==> config.mk <==
export PLATFORM = ihp-sg13g2
export DESIGN_NAME = piso_shift_reg_flat
export DESIGN_NICKNAME = d
export VERILOG_FILES = /design/src/rtl/piso_shift_reg_if.sv /design/src/rtl/piso_shift_reg.sv /design/src/flat_wrapper.sv
export SDC_FILE = /design/constraint.sdc
export NUM_CORES = 1
export LEC_CHECK = 0
export BUFFER_PORTS_ARGS = -buffer_cell sg13g2_buf_1
export CAP_MARGIN = 10
export CORE_MARGIN = 18
export CORE_UTILIZATION = 54
export DETAILED_ROUTE_END_ITERATION = 12
export PLACE_DENSITY = 0.85
export SLEW_MARGIN = 20
export SYNTH_ARGS = -nofsm -noshare
export SYNTH_HDL_FRONTEND = slang
export SYNTH_SLANG_ARGS = --single-unit
==> constraint.sdc <==
create_clock -name clk -period 1.4 [get_ports clk]
set_clock_uncertainty 0.1 [all_clocks]
set_input_delay 0 -clock clk [delete_from_list [all_inputs] [get_ports clk]]
set_output_delay 0 -clock clk [all_outputs]
set_load 0.1 [all_outputs]
==> src/rtl/piso_shift_reg_if.sv <==
// rtl/piso_shift_reg_if.sv - load handshake and serial output bundle for piso_shift_reg
interface piso_shift_reg_if #(
    parameter int MSB = 16
);
    logic           en;
    logic           load_valid;
    logic [MSB-1:0] load_data;
    logic           load_ready;
    logic           q;
    logic           q_valid;
    logic           busy;
    logic           done;

    modport master (
        output en, load_valid, load_data,
        input  load_ready, q, q_valid, busy, done
    );

    modport slave (
        input  en, load_valid, load_data,
        output load_ready, q, q_valid, busy, done
    );
endinterface

==> src/rtl/piso_shift_reg.sv <==
// rtl/piso_shift_reg.sv - parallel-in serial-out shifter, MSB first; PISO_PARITY_EN appends an even-parity bit
module piso_shift_reg #(
    parameter int MSB = 16
) (
    input  logic              clk,
    input  logic              rst,
    piso_shift_reg_if.slave   s
);
    localparam int CW = $clog2(MSB + 1);

    typedef enum logic [1:0] {
        IDLE   = 2'd0,
        SHIFT  = 2'd1,
        PARITY = 2'd2
    } state_t;

    state_t         state, state_n;
    logic [MSB-1:0] sr, sr_n;
    logic [CW-1:0]  cnt, cnt_n;
    logic           q_r, q_n;
    logic           qv_r, qv_n;
    logic           done_r, done_n;
    logic           ready;
    logic           accept;
`ifdef PISO_PARITY_EN
    logic           par, par_n;
`endif

    // Ready only looks at state, counter and en so it never depends on load_valid.
    always_comb begin
        ready = 1'b0;
        case (state)
            IDLE:   ready = 1'b1;
            SHIFT: begin
`ifdef PISO_PARITY_EN
                ready = 1'b0;
`else
                ready = s.en && (cnt == CW'(1));
`endif
            end
            PARITY: ready = s.en;
            default: ready = 1'b0;
        endcase
    end

    assign accept = s.load_valid && ready;

    always_comb begin
        state_n = state;
        sr_n    = sr;
        cnt_n   = cnt;
        q_n     = q_r;
        qv_n    = qv_r;
        done_n  = 1'b0;
`ifdef PISO_PARITY_EN
        par_n   = par;
`endif
        case (state)
            SHIFT: begin
                if (s.en) begin
                    if (cnt > CW'(1)) begin
                        q_n   = sr[MSB-1];
                        sr_n  = {sr[MSB-2:0], 1'b0};
                        cnt_n = cnt - CW'(1);
                    end else begin
`ifdef PISO_PARITY_EN
                        state_n = PARITY;
                        q_n     = par;
                        cnt_n   = '0;
`else
                        state_n = IDLE;
                        q_n     = 1'b0;
                        qv_n    = 1'b0;
                        done_n  = 1'b1;
`endif
                    end
                end
            end
            PARITY: begin
                if (s.en) begin
                    state_n = IDLE;
                    q_n     = 1'b0;
                    qv_n    = 1'b0;
                    done_n  = 1'b1;
                end
            end
            default: ;
        endcase

        // An accepted load overrides the end-of-frame path so back-to-back frames have no gap.
        if (accept) begin
            sr_n    = {s.load_data[MSB-2:0], 1'b0};
            q_n     = s.load_data[MSB-1];
            cnt_n   = CW'(MSB);
            qv_n    = 1'b1;
            done_n  = 1'b0;
            state_n = SHIFT;
`ifdef PISO_PARITY_EN
            par_n   = ^s.load_data;
`endif
        end
    end

    always_ff @(posedge clk) begin
        if (rst) begin
            state  <= IDLE;
            sr     <= '0;
            cnt    <= '0;
            q_r    <= 1'b0;
            qv_r   <= 1'b0;
            done_r <= 1'b0;
`ifdef PISO_PARITY_EN
            par    <= 1'b0;
`endif
        end else begin
            state  <= state_n;
            sr     <= sr_n;
            cnt    <= cnt_n;
            q_r    <= q_n;
            qv_r   <= qv_n;
            done_r <= done_n;
`ifdef PISO_PARITY_EN
            par    <= par_n;
`endif
        end
    end

    assign s.load_ready = ready;
    assign s.q          = q_r;
    assign s.q_valid    = qv_r;
    assign s.busy       = qv_r;
    assign s.done       = done_r;
endmodule
==> src/flat_wrapper.sv <==
// flat-port wrapper written by rule: the top's interface ports become plain ports
module piso_shift_reg_flat 
#(
    parameter int MSB = 16
)
  (clk, rst, s_en, s_load_valid, s_load_data, s_load_ready, s_q, s_q_valid, s_busy, s_done);
  piso_shift_reg_if #(.MSB(MSB)) s_i ();
  input  logic clk;
  input  logic rst;
  input wire logic [$bits(s_i.en)-1:0] s_en;
  input wire logic [$bits(s_i.load_valid)-1:0] s_load_valid;
  input wire logic [$bits(s_i.load_data)-1:0] s_load_data;
  output wire logic [$bits(s_i.load_ready)-1:0] s_load_ready;
  output wire logic [$bits(s_i.q)-1:0] s_q;
  output wire logic [$bits(s_i.q_valid)-1:0] s_q_valid;
  output wire logic [$bits(s_i.busy)-1:0] s_busy;
  output wire logic [$bits(s_i.done)-1:0] s_done;
  assign s_i.en = s_en;
  assign s_i.load_valid = s_load_valid;
  assign s_i.load_data = s_load_data;
  assign s_load_ready = s_i.load_ready;
  assign s_q = s_i.q;
  assign s_q_valid = s_i.q_valid;
  assign s_busy = s_i.busy;
  assign s_done = s_i.done;
  piso_shift_reg #(.MSB(MSB)) u_core (.clk(clk), .rst(rst), .s(s_i));
endmodule
; ---- Yosys cells after proc, flatten, opt, wreduce, memory -nomap -nowiden
; Cells that the tools add are included.
[word_totals]
ff_bits = 25
out_inout_bits = 5
word_cells = 60
[classes]
addsub = 1
magnitude_cmp = 1
eq_ne = 9
muxes = 27
n_reduce_logical = 14
[ops]
columns = operator, count
row1 = two-way mux 16 bit, 4
row2 = two-way mux 5 bit, 4
row3 = two-way mux 1 bit, 11
row4 = "inequality test 3 x 2 -> 1 bit, second input constant", 3
row5 = AND reduction 3 bit, 3
row6 = AND reduction 4 bit, 2
row7 = nonzero test 2 bit, 4
row8 = two-way mux 2 bit, 3
row9 = "inequality test 2 bit, second input constant", 3
row10 = case mux 1 bit (2 select lines), 3
row11 = "== test 5 x 1 -> 1 bit, second input constant", 1
row12 = "greater-than comparator 5 x 1 -> 1 bit, second input constant", 1
row13 = "subtractor 5 x 1 -> 5 bit, second input constant", 1
row14 = case mux 2 bit (2 select lines), 1
row15 = case mux 1 bit (3 select lines), 1
row16 = nonzero test 3 bit, 1
row17 = "== test 2 x 1 -> 1 bit, second input constant", 1
row18 = "== test 2 bit, second input constant", 1
row19 = logical AND 1 bit, 2
row20 = logical NOT 2 bit, 1
row21 = OR reduction 2 bit, 1

; ---- Depth between registers and ports, before layout
; Gate-level depths: netlist (run 1).
[logic_depth]
word_depth = 6
ltp_mapped = 7

; ---- Least setup slack after synthesis (run 1)
; OpenSTA, ideal clock, no wires.
[synth_timing]
path_type = register to register
from = register u_core.cnt[1]
to = register u_core.cnt[4]
arrival_time_ps = 1543
slack_ps = -369
path_stages_with_launch = 6
synth_period_minus_slack_ps = 1769
path_cell_list = dfrbpq_1 or4_1 buf_4 o21ai_1 nand2_1 a21oi_1
[synth_between]
elab_chain_len = 6
elab_cells_between_ends = 14
cone_classes = add/sub: 1 / order compare: 1 / eq/ne: 1 / mux: 5 / reduce/logical: 6
[synth_lines]
columns = element, line_no
row1 = "start, declared", piso_shift_reg.sv:19  ; logic [CW-1:0] cnt, cnt_n;
row2 = "start signal, assigned", piso_shift_reg.sv:118  ; cnt <= cnt_n;
row3 = == test 5 x 1 -> 1 bit *, piso_shift_reg.sv:38  ; ready = s.en && (cnt == CW'(1));
row4 = logical AND 1 bit *, piso_shift_reg.sv:38
row5 = case mux 1 bit (3 select lines) *, piso_shift_reg.sv:32  ; case (state)
row6 = named net s_load_ready, flat_wrapper.sv:13  ; output wire logic [$bits(s_i.load_ready)-1:0] s_load_ready;
row7 = logical AND 1 bit *, piso_shift_reg.sv:46  ; assign accept = s.load_valid && ready;
row8 = nonzero test 2 bit (no source line), -
row9 = AND reduction 3 bit (no source line), -
; The timed path passes the listed nets; every way through them passes the cells marked *. The select of a mux whose other input is x is not followed.
; A chain may end at the register's enable or synchronous reset.

; ---- Worst setup path in the final report (run 1)
[layout_timing]
from = register u_core.cnt[1]
to = register u_core.sr[6]
[layout_between]
elab_chain_len = 6
elab_cells_between_ends = 10
cone_classes = order compare: 1 / eq/ne: 1 / mux: 2 / reduce/logical: 6
[layout_lines]
columns = element, line_no
row1 = == test 5 x 1 -> 1 bit, piso_shift_reg.sv:38
row2 = logical AND 1 bit, piso_shift_reg.sv:38
row3 = case mux 1 bit (3 select lines), piso_shift_reg.sv:32
row4 = logical AND 1 bit, piso_shift_reg.sv:46
row5 = nonzero test 2 bit (no source line), -
row6 = AND reduction 3 bit (no source line), -
row7 = "end signal, assigned", piso_shift_reg.sv:117  ; sr <= sr_n;
row8 = "end, declared", piso_shift_reg.sv:18  ; logic [MSB-1:0] sr, sr_n;
; Several ways; a longest one is shown, not always the timed one.

==> PnR_summary.wiki, run 1 <==
{| class="wikitable"
! Metric !! Value
|-
| Top cells by area in the synthesized netlist || dfrbpq_1 53%, a221oi_1 8.8%, a21oi_1 7.2%, nand2_1 5.8%, inv_1 3.3%
|-
| Worst Setup Start Kind || flop
|-
| Most instantiated cells after synthesis || 23 x dfrbpq_1, 17 x a21oi_1, 17 x nand2_1, 13 x a221oi_1, 13 x inv_1
|-
| Initial cell density of the core || 56.6%
|-
| Overall track demand over capacity in global routing || 6.26%
|-
| Count of unresolved DRC violations after routing || 0
|-
| Number of well taps || 0
|-
| Number of cells traversed by the worst register-to-register path || 6
|-
| Cell type with the highest aggregate area in the netlist || dfrbpq_1
|-
| Number of max-capacitance violations reported || 0
|-
| Non-Filler Instances || 205
|-
| Routability Congestion || 0.474
|-
| Via count of the first global-routing pass || 1,149
|-
| Hold Violations, Final || 0
|-
| Number of nets in the layout || 224
|-
| HPWL reported at the end of detailed placement || 3040 um
|-
| CTS root buf || buf_2
|-
| Pin count of the biggest net entering global routing || 9
|-
| Critical Setup Path Class || flop to flop
|-
| Sequential fraction of the synthesis area || 52.7%
|-
| Reg-to-reg endpoint || u_core.sr[6]
|-
| Routed WL || 4070 um
|-
| PnR worst setup slack || 58.6 ps
|-
| Insertion delay of the later-clocked pin in the worst-skew pair || 200 ps
|-
| Finish-stage setup viols || 0
|-
| Remaining antenna violation count || 0
|-
| Number of diodes added for antenna fixing || 0
|-
| Smallest hold slack || 216 ps
|-
| Via/cell ratio || 5.57
|-
| Area share of the largest cell type after synthesis || 52.7%
|-
| Leakage power || 75.1 nW
|-
| Clock sink count || 23
|-
| Post-Place Setup Slack || 20.1 ps
|-
| Fin Setup TNS || 0 ps
|-
| Maximum clock frequency || 745 MHz
|-
| Number of distinct standard cells referenced by the synthesized netlist || 25
|-
| GR Overflow Total || 0
|-
| Crit path arrival time || 1310 ps
|-
| CORE AREA || 3770 um2
|-
| Total of fill cells in the finished design || 162
|-
| Wire length of the first global-routing pass || 6600 um
|-
| CP required || 1370 ps
|-
| Min Clock Period, post-route || 1340 ps
|-
| Pre-antenna DRT Iters || 4
|-
| Top_reg_cell synth || dfrbpq_1
|-
| TritonCTS clock tree || built
|-
| Row count || 16
|-
| Count of buffers inserted at the top-level ports || 24
|-
| Capture endpoint of the worst hold path || u_core.sr[11]
|-
| Most common cell in the synthesized netlist || dfrbpq_1
|-
| Transition time at the pin with the least slew margin || 444 ps
|-
| Number of buffers inserted during clock tree synthesis || 5
|-
| Setup slack on the worst flop-to-flop path || 60 ps
|-
| Die Y || 98.9 um
|-
| Max FO, Critical Path || 7
|-
| Worst hold path startpoint || u_core.sr[11]
|-
| Violation count after the first detailed-route iteration || 128
|-
| Post-DR wirelength/cell || 19.9 um
|-
| Run status || finished, final reports clean
|-
| Antenna violations before repair || 0
|-
| Syn_area_per_cell || 17.0 um2
|-
| Area of the die || 9780 um2
|-
| Horizontal die dimension || 98.9 um
|-
| Critical register-to-register path startpoint || u_core.cnt[1]
|-
| Remaining max-slew budget at the tightest pin || 82.3%
|-
| Final-report max-slew violation count || 0
|-
| Pins over their fanout limit || 0
|-
| Worst hold path class || flop to flop
|-
| Vias post-DR || 1,141
|-
| Cell area power density || 484 nW/um2
|-
| CTS max path bufs || 2
|-
| Synthesis-stage register bit count || 23
|-
| Worst IR drop on VDD || 0.00376 V
|-
| Total standard cell area after synthesis || 2140 um2
|-
| Layout Area Growth over Synthesis || 33.7%
|-
| I/O pins || 25
|-
| Fraction of layout cells with a size suffix above 1 || 7.80%
|-
| Post-Syn Instances || 126
|-
| Final critical-path share of the clock period || 95.8%
|-
| Type of destination of the critical path || flop
|-
| Warnings, synthesis || 1
|-
| Number of cells upsized or downsized after cts || 0
|-
| H-tree depth reported by CTS || 2
|-
| Inst Count DP || 176
|-
| Hold depth || 2
|-
| Clock-pin slew reported for the worst setup and hold paths after clock tree synthesis || 70 ps
|}
## power breakdown
part           internal (W)  switching [W]
sequential         0.000935      0.0000188
combinational     0.0000840       0.000115
clock             0.0000896       0.000142
total               0.00111       0.000275
## cells by family (layout without fill, tap and decap cells)
logic type	count (synthesis)	in the layout	share of synthesized area, %
AO/OA/AOI/OAI	40	40	21.0
XOR/XNOR	2	2	1.36
buffers and inverters	23	80	9.08
flip-flops	23	23	52.7
other	1	23	0.340
AND/OR/NAND/NOR	37	37	15.5
## worst max-delay path by stage
| stage | depth (start not counted) | slack [ps] | to | startpoint |
|---|---|---|---|---|
| after floorplan | 5 | -360 | u_core.cnt[4] | u_core.cnt[1] |
| after global placement | 5 | 130 | u_core.sr[11] | u_core.cnt[1] |
| after detailed placement | 5 | 20 | u_core.sr[6] | u_core.cnt[1] |
| after CTS | 5 | 5 | u_core.sr[6] | u_core.cnt[1] |
| after global routing | 6 | -20 | u_core.sr[3] | u_core.cnt[1] |
| final | 6 | 60 | u_core.sr[6] | u_core.cnt[1] |
## state kept, by name (all words and copies together), names as in the netlist
name	cells
u_core.cnt	5
u_core.s.done	1
u_core.sr	15
u_core.s.q	1
u_core.state	1
## layout make-up
type	instances	area (um2)	share of cell area, %
clock buffer	7	59.9	2.10
tie	23	167	5.84
clock inverter	1	5.44	0.190
multi-input combinational	79	809	28.3
sequential	23	1130	39.5
inverter	13	70.8	2.48
timing repair buffer	59	617	21.6
## stage by stage
step	util (%)	power (W)	instance area (um2)
6_report	75.7	0.00138	2860
5_1_grt	75.7	0.00143	2860
4_1_cts	75.3	0.00138	2840
3_5_place_dp	65.3	0.00113	2470
3_3_place_gp	65.3	0.00112	2470
2_1_floorplan	-	0.00109	2300
## routing by layer
metal   global-route usage [%]  routed length (um)  up-vias
Metal1                       -                   -      591
Metal2                    17.9                2370      515
Metal3                    8.32                1530       35
Metal4                   0.155                 172        0
Metal5                       0                   0        -
## placed cells by master, fill, tap and decap left out
cell type / instances
a21oi_2: 2
tiehi: 23
nor2_1: 4
or2_1: 1
xnor2_1: 1
nand3_1: 1
nand2b_1: 2
nor3_1: 3
or4_1: 2
dlygate4sd3_1: 19
a221oi_1: 13
o21ai_1: 6
dfrbpq_2: 1
inv_1: 14
a21oi_1: 17
dfrbpq_1: 22
nand3b_1: 4
nand2_1: 17
buf_4: 1
buf_2: 10
xor2_1: 1
nor2_2: 1
buf_1: 36
nand2b_2: 1
a22oi_1: 2
nor4_1: 1
## critical path, stage by stage (launching register included)
cell and delay (ps):
dfrbpq_1 230, or4_1 230, o21ai_1 120, buf_2 140, buf_1 160, a21oi_1 80, a221oi_1 150
## timing repair
action                                 4_1_cts  5_1_grt
endpoints found under the hold margin       19        0
setup endpoints to repair                    1       12
setup buffers                                0        2
hold buffers                                19        0
pin swaps                                    1        1
Power figures use the tool's default switching activity.
==> inputs of run 2 (changes only) <==
--- a/config.mk
+++ b/config.mk
@@ -10,7 +10,8 @@
 export CORE_MARGIN = 18
 export CORE_UTILIZATION = 54
 export DETAILED_ROUTE_END_ITERATION = 12
-export PLACE_DENSITY = 0.85
+export PLACE_DENSITY_LB_ADDON = 0.25
+export RECOVER_POWER = 100
 export SLEW_MARGIN = 20
 export SYNTH_ARGS = -nofsm -noshare
 export SYNTH_HDL_FRONTEND = slang
==> PnR_summary.wiki, run 2 (same netlist as run 1, synthesis figures left out) <==
{| class="wikitable"
! Metric !! Value
|-
| Layout Area Growth over Synthesis || 33.2% (was 33.7%)
|-
| Routability Congestion || 0.459 (was 0.474)
|-
| Critical Setup Path Class || flop to flop (unchanged)
|-
| Wire length of the first global-routing pass || 6780 um (was 6600 um)
|-
| Transition time at the pin with the least slew margin || 433 ps (was 444 ps)
|-
| Final-report max-slew violation count || 0 (unchanged)
|-
| Number of nets in the layout || 224 (unchanged)
|-
| Number of max-capacitance violations reported || 0 (unchanged)
|-
| Run status || finished, final reports clean (unchanged)
|-
| Number of diodes added for antenna fixing || 0 (unchanged)
|-
| TritonCTS clock tree || built (unchanged)
|-
| Internal power contribution || 0.00111 W (about the same)
|-
| Commonest non-fill, non-tap cell in the layout || buf_1 (unchanged)
|-
| Insertion delay of the later-clocked pin in the worst-skew pair || 210 ps (was 200 ps)
|-
| Most flop-heavy register || u_core.sr (unchanged)
|-
| Total placed instance area || 2460 um2 (was 2470 um2)
|-
| Non-Filler Cell Area, Final || 2850 um2 (was 2860 um2)
|-
| Worst IR drop on VDD || 0.00495 V (was 0.00376 V)
|-
| Vias post-DR || 1,146 (was 1,141)
|-
| Share of power burned in the clock network || 17.1% (was 16.7%)
|-
| Worst Setup Start Kind || flop (unchanged)
|-
| Clock sink count || 23 (unchanged)
|-
| Pin count of the biggest net entering global routing || 9 (unchanged)
|-
| Max FO, Critical Path || 8 (was 7)
|-
| Routed WL || 4140 um (was 4070 um)
|-
| Count of unresolved DRC violations after routing || 0 (unchanged)
|-
| Storage cell area || 1130 um2 (unchanged)
|-
| Horizontal die dimension || 98.9 um (unchanged)
|-
| H-tree depth reported by CTS || 2 (unchanged)
|-
| Worst path cell trace || or4_1 > o21ai_1 > buf_1 > buf_1 > a21oi_1 > a221oi_1 (was or4_1 > o21ai_1 > buf_2 > buf_1 > a21oi_1 > a221oi_1)
|-
| Row count || 16 (unchanged)
|-
| Delay of the slowest cell on the worst path || 240 ps (was 230 ps)
|-
| GR Overflow Total || 0 (unchanged)
|-
| Overall track demand over capacity in global routing || 6.56% (was 6.26%)
|-
| Clock-pin slew reported for the worst setup and hold paths after clock tree synthesis || 80 ps (was 70 ps)
|-
| Wire length on Metal3 || 1470 um (was 1530 um)
|-
| Type of destination of the critical path || flop (unchanged)
|-
| Via/cell ratio || 5.59 (was 5.57)
|-
| Crit path arrival time || 1340 ps (was 1310 ps)
|-
| Hold Violations, Final || 0 (unchanged)
|-
| HPWL reported at the end of detailed placement || 3070 um (was 3040 um)
|-
| Total chip power || 0.00139 W (was 0.00138 W)
|-
| Cell area power density || 487 nW/um2 (was 484 nW/um2)
|-
| Number of buffers inserted during clock tree synthesis || 5 (unchanged)
|-
| Min Clock Period, post-route || 1380 ps (was 1340 ps)
|-
| Initial cell density of the core || 56.6% (unchanged)
|-
| Detail Route Metal4 WL || 261 um (was 172 um)
|-
| CTS max path bufs || 2 (unchanged)
|-
| Area of the die || 9780 um2 (unchanged)
|-
| Sw Share || 20.2% (was 19.9%)
|-
| Net switching power || 0.000281 W (was 0.000275 W)
|-
| Count of buffers inserted at the top-level ports || 24 (unchanged)
|-
| Most frequent cells in the layout || 38 x buf_1, 23 x tiehi, 22 x dfrbpq_1 (was 36 x buf_1, 23 x tiehi, 22 x dfrbpq_1)
|-
| Pre-antenna DRT Iters || 4 (unchanged)
|-
| Number of well taps || 0 (unchanged)
|-
| Final critical-path share of the clock period || 98.7% (was 95.8%)
|-
| Antenna violations before repair || 0 (unchanged)
|-
| Post-DR wirelength/cell || 20.2 um (was 19.9 um)
|-
| CTS root buf || buf_2 (unchanged)
|-
| Die Y || 98.9 um (unchanged)
|-
| Flip-flop count of the largest register after layout || 15 (unchanged)
|-
| Gate power share || 14.4% (about the same)
|-
| Critical path's slowest cell || dfrbpq_1 (unchanged)
|-
| Worst hold path class || primary input to flop (was flop to flop)
|-
| DRT Metal2 WL || 2410 um (was 2370 um)
|-
| Violation count after the first detailed-route iteration || 62 (was 128)
|-
| Finish-stage setup viols || 0 (unchanged)
|-
| Crit path top cell by count || buf_1
|-
| CP required || 1360 ps (was 1370 ps)
|-
| Remaining max-slew budget at the tightest pin || 82.7% (was 82.3%)
|-
| I/O pins || 25 (unchanged)
|-
| Fraction of layout cells with a size suffix above 1 || 7.32% (was 7.80%)
|-
| Share of total power in sequential cells || 68.5% (was 68.9%)
|-
| Total of fill cells in the finished design || 171 (was 162)
|-
| Remaining antenna violation count || 0 (unchanged)
|-
| Total area of multi-input combinational cells || 809 um2 (unchanged)
|-
| CORE AREA || 3770 um2 (unchanged)
|-
| Via count of the first global-routing pass || 1,112 (was 1,149)
|-
| Pins over their fanout limit || 0 (unchanged)
|-
| Leading registers by flop count || u_core.sr (15), u_core.cnt (5) (unchanged)
|-
| Leakage power || 74.7 nW (was 75.1 nW)
|-
| Maximum clock frequency || 724 MHz (was 745 MHz)
|}
==> run 2: cell types whose count changed in the layout (fill, tap and decap cells not counted), sizes merged <==
| cell | change |
|---|---|
| buf | +1 |
| dlygate4sd3 | -1 |
==> run 2: power by group through the flow <==
stage / clock network (W) / registers [W] / logic [W]
5_1_grt: 0.000264 / 0.000952 / 0.000219
6_report: 0.000237 / 0.000951 / 0.000199
4_1_cts: 0.000238 / 0.000951 / 0.000194
3_3_place_gp: 0 / 0.000967 / 0.000156
3_5_place_dp: 0 / 0.000969 / 0.000163
2_1_floorplan: 0 / 0.000982 / 0.000112
==> run 2: cell type report <==
type / instances / share of cell area (%)
repair buffers: 59 / 21.3
multi-input cells: 79 / 28.4
clock buffers: 7 / 2.10
tie cells: 23 / 5.86
flip-flops and latches: 23 / 39.6
clock inverters: 1 / 0.191
inverters: 13 / 2.49
==> run 2: metal layers <==
metal / vias to the layer above / share of wire [%] / track usage (%)
Metal1: 595 / - / -
Metal2: 502 / 58 / 19.0
Metal3: 49 / 36 / 8.39
Metal4: 0 / 6.3 / 0.309
Metal5: - / 0 / 0
==> run 2: final timing paths <==
| check | startpoint | to | slack [ps] | cells after the start |
|---|---|---|---|---|
| worst min-delay path | s_en | u_core.s.done | 20 | 3 |
| worst max-delay path | u_core.cnt[1] | u_core.sr[6] | 20 | 6 |
| worst min register to register | u_core.sr[9] | u_core.sr[10] | 210 | 2 |
| worst max register to register | u_core.cnt[1] | u_core.sr[6] | 20 | 6 |
==> run 2: metrics by stage <==
stage	setup WS [ps]	TNS (ps)	hold slack, ps	utilization, %	instances
floorplan	-360	-719	5.76	-	148
CTS	5.75	0	7.58	74.8	202
global route	-37.3	-66.1	34.0	75.4	205
global placement	124	0	72.4	65.3	176
detailed placement	43.8	0	70.8	65.3	176
finish	18.4	0	24.3	75.4	205
==> run 2: timing repair <==
| action | in CTS | in global routing |
|---|---|---|
| setup endpoints to repair | 0 | 8 |
| setup buffers | 0 | 3 |
| hold buffers | 18 | 0 |
| hold endpoints to repair | 18 | 0 |
| resized for setup | 0 | 1 |
==> run 2: critical path, delay by kind of cell, from the launching register on <==
family                 cells  cell delay [ps]
AOI/OAI and AO/OA          3              400
buffers and inverters      2              250
DFF                        1              240
and+or+nand+nor            1              240
==> inputs of run 3 (changes only) <==
--- a/config.mk
+++ b/config.mk
@@ -10,8 +10,7 @@
 export CORE_MARGIN = 18
 export CORE_UTILIZATION = 54
 export DETAILED_ROUTE_END_ITERATION = 12
-export PLACE_DENSITY_LB_ADDON = 0.25
-export RECOVER_POWER = 100
+export PLACE_DENSITY = 0.78
 export SLEW_MARGIN = 20
 export SYNTH_ARGS = -nofsm -noshare
 export SYNTH_HDL_FRONTEND = slang
==> PnR_summary.wiki, run 3 (same netlist as run 1, synthesis figures left out) <==
{| class="wikitable"
! Metric !! Value
|-
| Run status || finished, final reports clean (unchanged)
|-
| Initial cell density of the core || 56.6% (unchanged)
|-
| Wire length of the first global-routing pass || 6810 um (was 6780 um)
|-
| Crit path arrival time || 1280 ps (was 1340 ps)
|-
| Clock sink count || 23 (unchanged)
|-
| Count of unresolved DRC violations after routing || 0 (unchanged)
|-
| Cell area power density || 482 nW/um2 (was 487 nW/um2)
|-
| Min Clock Period, post-route || 1310 ps (was 1380 ps)
|-
| Number of well taps || 0 (unchanged)
|-
| Count of buffers inserted at the top-level ports || 24 (unchanged)
|-
| Clock-pin slew reported for the worst setup and hold paths after clock tree synthesis || 80 ps (about the same)
|-
| Fin Setup TNS || 0 ps (unchanged)
|-
| Violation count after the first detailed-route iteration || 37 (was 62)
|-
| Setup repair after global routing missed its margin || false
|-
| Non-Filler Cell Area, Final || 2880 um2 (was 2850 um2)
|-
| Row count || 16 (unchanged)
|-
| Leakage power || 72.0 nW (was 74.7 nW)
|-
| Number of nets in the layout || 225 (was 224)
|-
| Routability Congestion || 0.455 (was 0.459)
|-
| CTS root buf || buf_2 (unchanged)
|-
| Hold Violations, Final || 0 (unchanged)
|-
| Transition time at the pin with the least slew margin || 423 ps (was 433 ps)
|-
| Critical Setup Path Class || flop to flop (unchanged)
|-
| Final-report max-slew violation count || 0 (unchanged)
|-
| CORE AREA || 3770 um2 (unchanged)
|-
| Number of diodes added for antenna fixing || 0 (unchanged)
|-
| Worst Setup Start Kind || flop (unchanged)
|-
| I/O pins || 25 (unchanged)
|-
| Routed WL || 4190 um (was 4140 um)
|-
| Number of max-capacitance violations reported || 0 (unchanged)
|-
| Remaining max-slew budget at the tightest pin || 83.1% (was 82.7%)
|-
| Total placed instance area || 2470 um2 (was 2460 um2)
|-
| CP required || 1370 ps (was 1360 ps)
|-
| Max FO, Critical Path || 6 (was 8)
|-
| Pins over their fanout limit || 0 (unchanged)
|-
| Fraction of layout cells with a size suffix above 1 || 7.77% (was 7.32%)
|-
| Final critical-path share of the clock period || 93.7% (was 98.7%)
|-
| Commonest non-fill, non-tap cell in the layout || buf_1 (unchanged)
|-
| Pin count of the biggest net entering global routing || 9 (unchanged)
|-
| Antenna violations before repair || 0 (unchanged)
|-
| Maximum clock frequency || 763 MHz (was 724 MHz)
|-
| H-tree depth reported by CTS || 2 (unchanged)
|-
| Leading registers by flop count || u_core.sr (15), u_core.cnt (5) (unchanged)
|-
| CTS max path bufs || 2 (unchanged)
|-
| Layout Area Growth over Synthesis || 34.9% (was 33.2%)
|-
| Overall track demand over capacity in global routing || 6.50% (was 6.56%)
|-
| Fin util || 76.4% (was 75.4%)
|-
| GR Overflow Total || 0 (unchanged)
|-
| Via/cell ratio || 5.46 (was 5.59)
|-
| Area of the die || 9780 um2 (unchanged)
|-
| Flip-flop count of the largest register after layout || 15 (unchanged)
|-
| Worst IR drop on VDD || 0.00656 V (was 0.00495 V)
|-
| Finish-stage setup viols || 0 (unchanged)
|-
| HPWL reported at the end of detailed placement || 3020 um (was 3070 um)
|-
| Type of destination of the critical path || flop (unchanged)
|-
| TritonCTS clock tree || built (unchanged)
|-
| Die Y || 98.9 um (unchanged)
|-
| Most frequent cells in the layout || 38 x buf_1, 23 x tiehi, 22 x dfrbpq_1 (unchanged)
|-
| Pre-antenna DRT Iters || 4 (unchanged)
|-
| Post-DR wirelength/cell || 20.4 um (was 20.2 um)
|-
| Total chip power || 0.00139 W (about the same)
|-
| Smallest hold slack || 216 ps (was 24.3 ps)
|-
| Insertion delay of the later-clocked pin in the worst-skew pair || 210 ps (about the same)
|-
| Worst hold path class || flop to flop (was primary input to flop)
|-
| Vias post-DR || 1,125 (was 1,146)
|-
| Horizontal die dimension || 98.9 um (unchanged)
|-
| Number of buffers inserted during clock tree synthesis || 5 (unchanged)
|-
| Via count of the first global-routing pass || 1,108 (was 1,112)
|-
| Remaining antenna violation count || 0 (unchanged)
|-
| Most flop-heavy register || u_core.sr (unchanged)
|}
[run 3: routing by layer]
layer	part of all wire (%)	wire, um	GRT usage, %	vias up
Metal3	38	1580	8.74	30
Metal2	59	2470	18.6	498
Metal1	-	-	-	597
Metal4	3.4	142	0	0
Metal5	0	0	0	-
[run 3: stage by stage]
stage               setup WS (ps)  instances
global route                 64.7        206
global placement              123        176
CTS                          42.3        203
finish                       88.9        206
floorplan                    -360        148
detailed placement           67.6        176
[run 3: area by class of cell]
cell class / instances / area (um2)
fillers: 173 / 891
multi-input cells: 79 / 820
repair buffers: 60 / 631
clock inverters: 1 / 5.44
tie cells: 23 / 167
clock buffers: 7 / 59.9
flip-flops and latches: 23 / 1130
inverters: 13 / 70.8
[run 3: worst paths after layout]
path	from	end	slack, ps	depth (start not counted)
setup / recovery	u_core.cnt[2]	u_core.sr[7]	90	7
hold / removal	u_core.sr[11]	u_core.sr[11]	220	2
hold reg to reg	u_core.sr[11]	u_core.sr[11]	220	2
setup reg to reg	u_core.cnt[2]	u_core.sr[7]	90	7
[run 3: critical path, stage by stage, from the launching register on]
cell      delay [ps]
dfrbpq_1         230
or4_1            220
o21ai_1           90
buf_2            120
buf_1             90
buf_1            110
a21oi_1           60
a221oi_1         150
[run 3: timing repair]
action                                  in CTS  in global routing
hold buffers                                19                  0
setup buffers                                0                  3
resized for setup                            0                  1
endpoints found under the hold margin       19                  0
endpoints found under the setup margin       0                  9
[run 3: report_power, final]
group          total [W]  internal [W]  switching, W
clock           0.000236     0.0000897      0.000147
combinational   0.000202     0.0000851      0.000117
sequential      0.000952      0.000934     0.0000173
total            0.00139       0.00111      0.000281
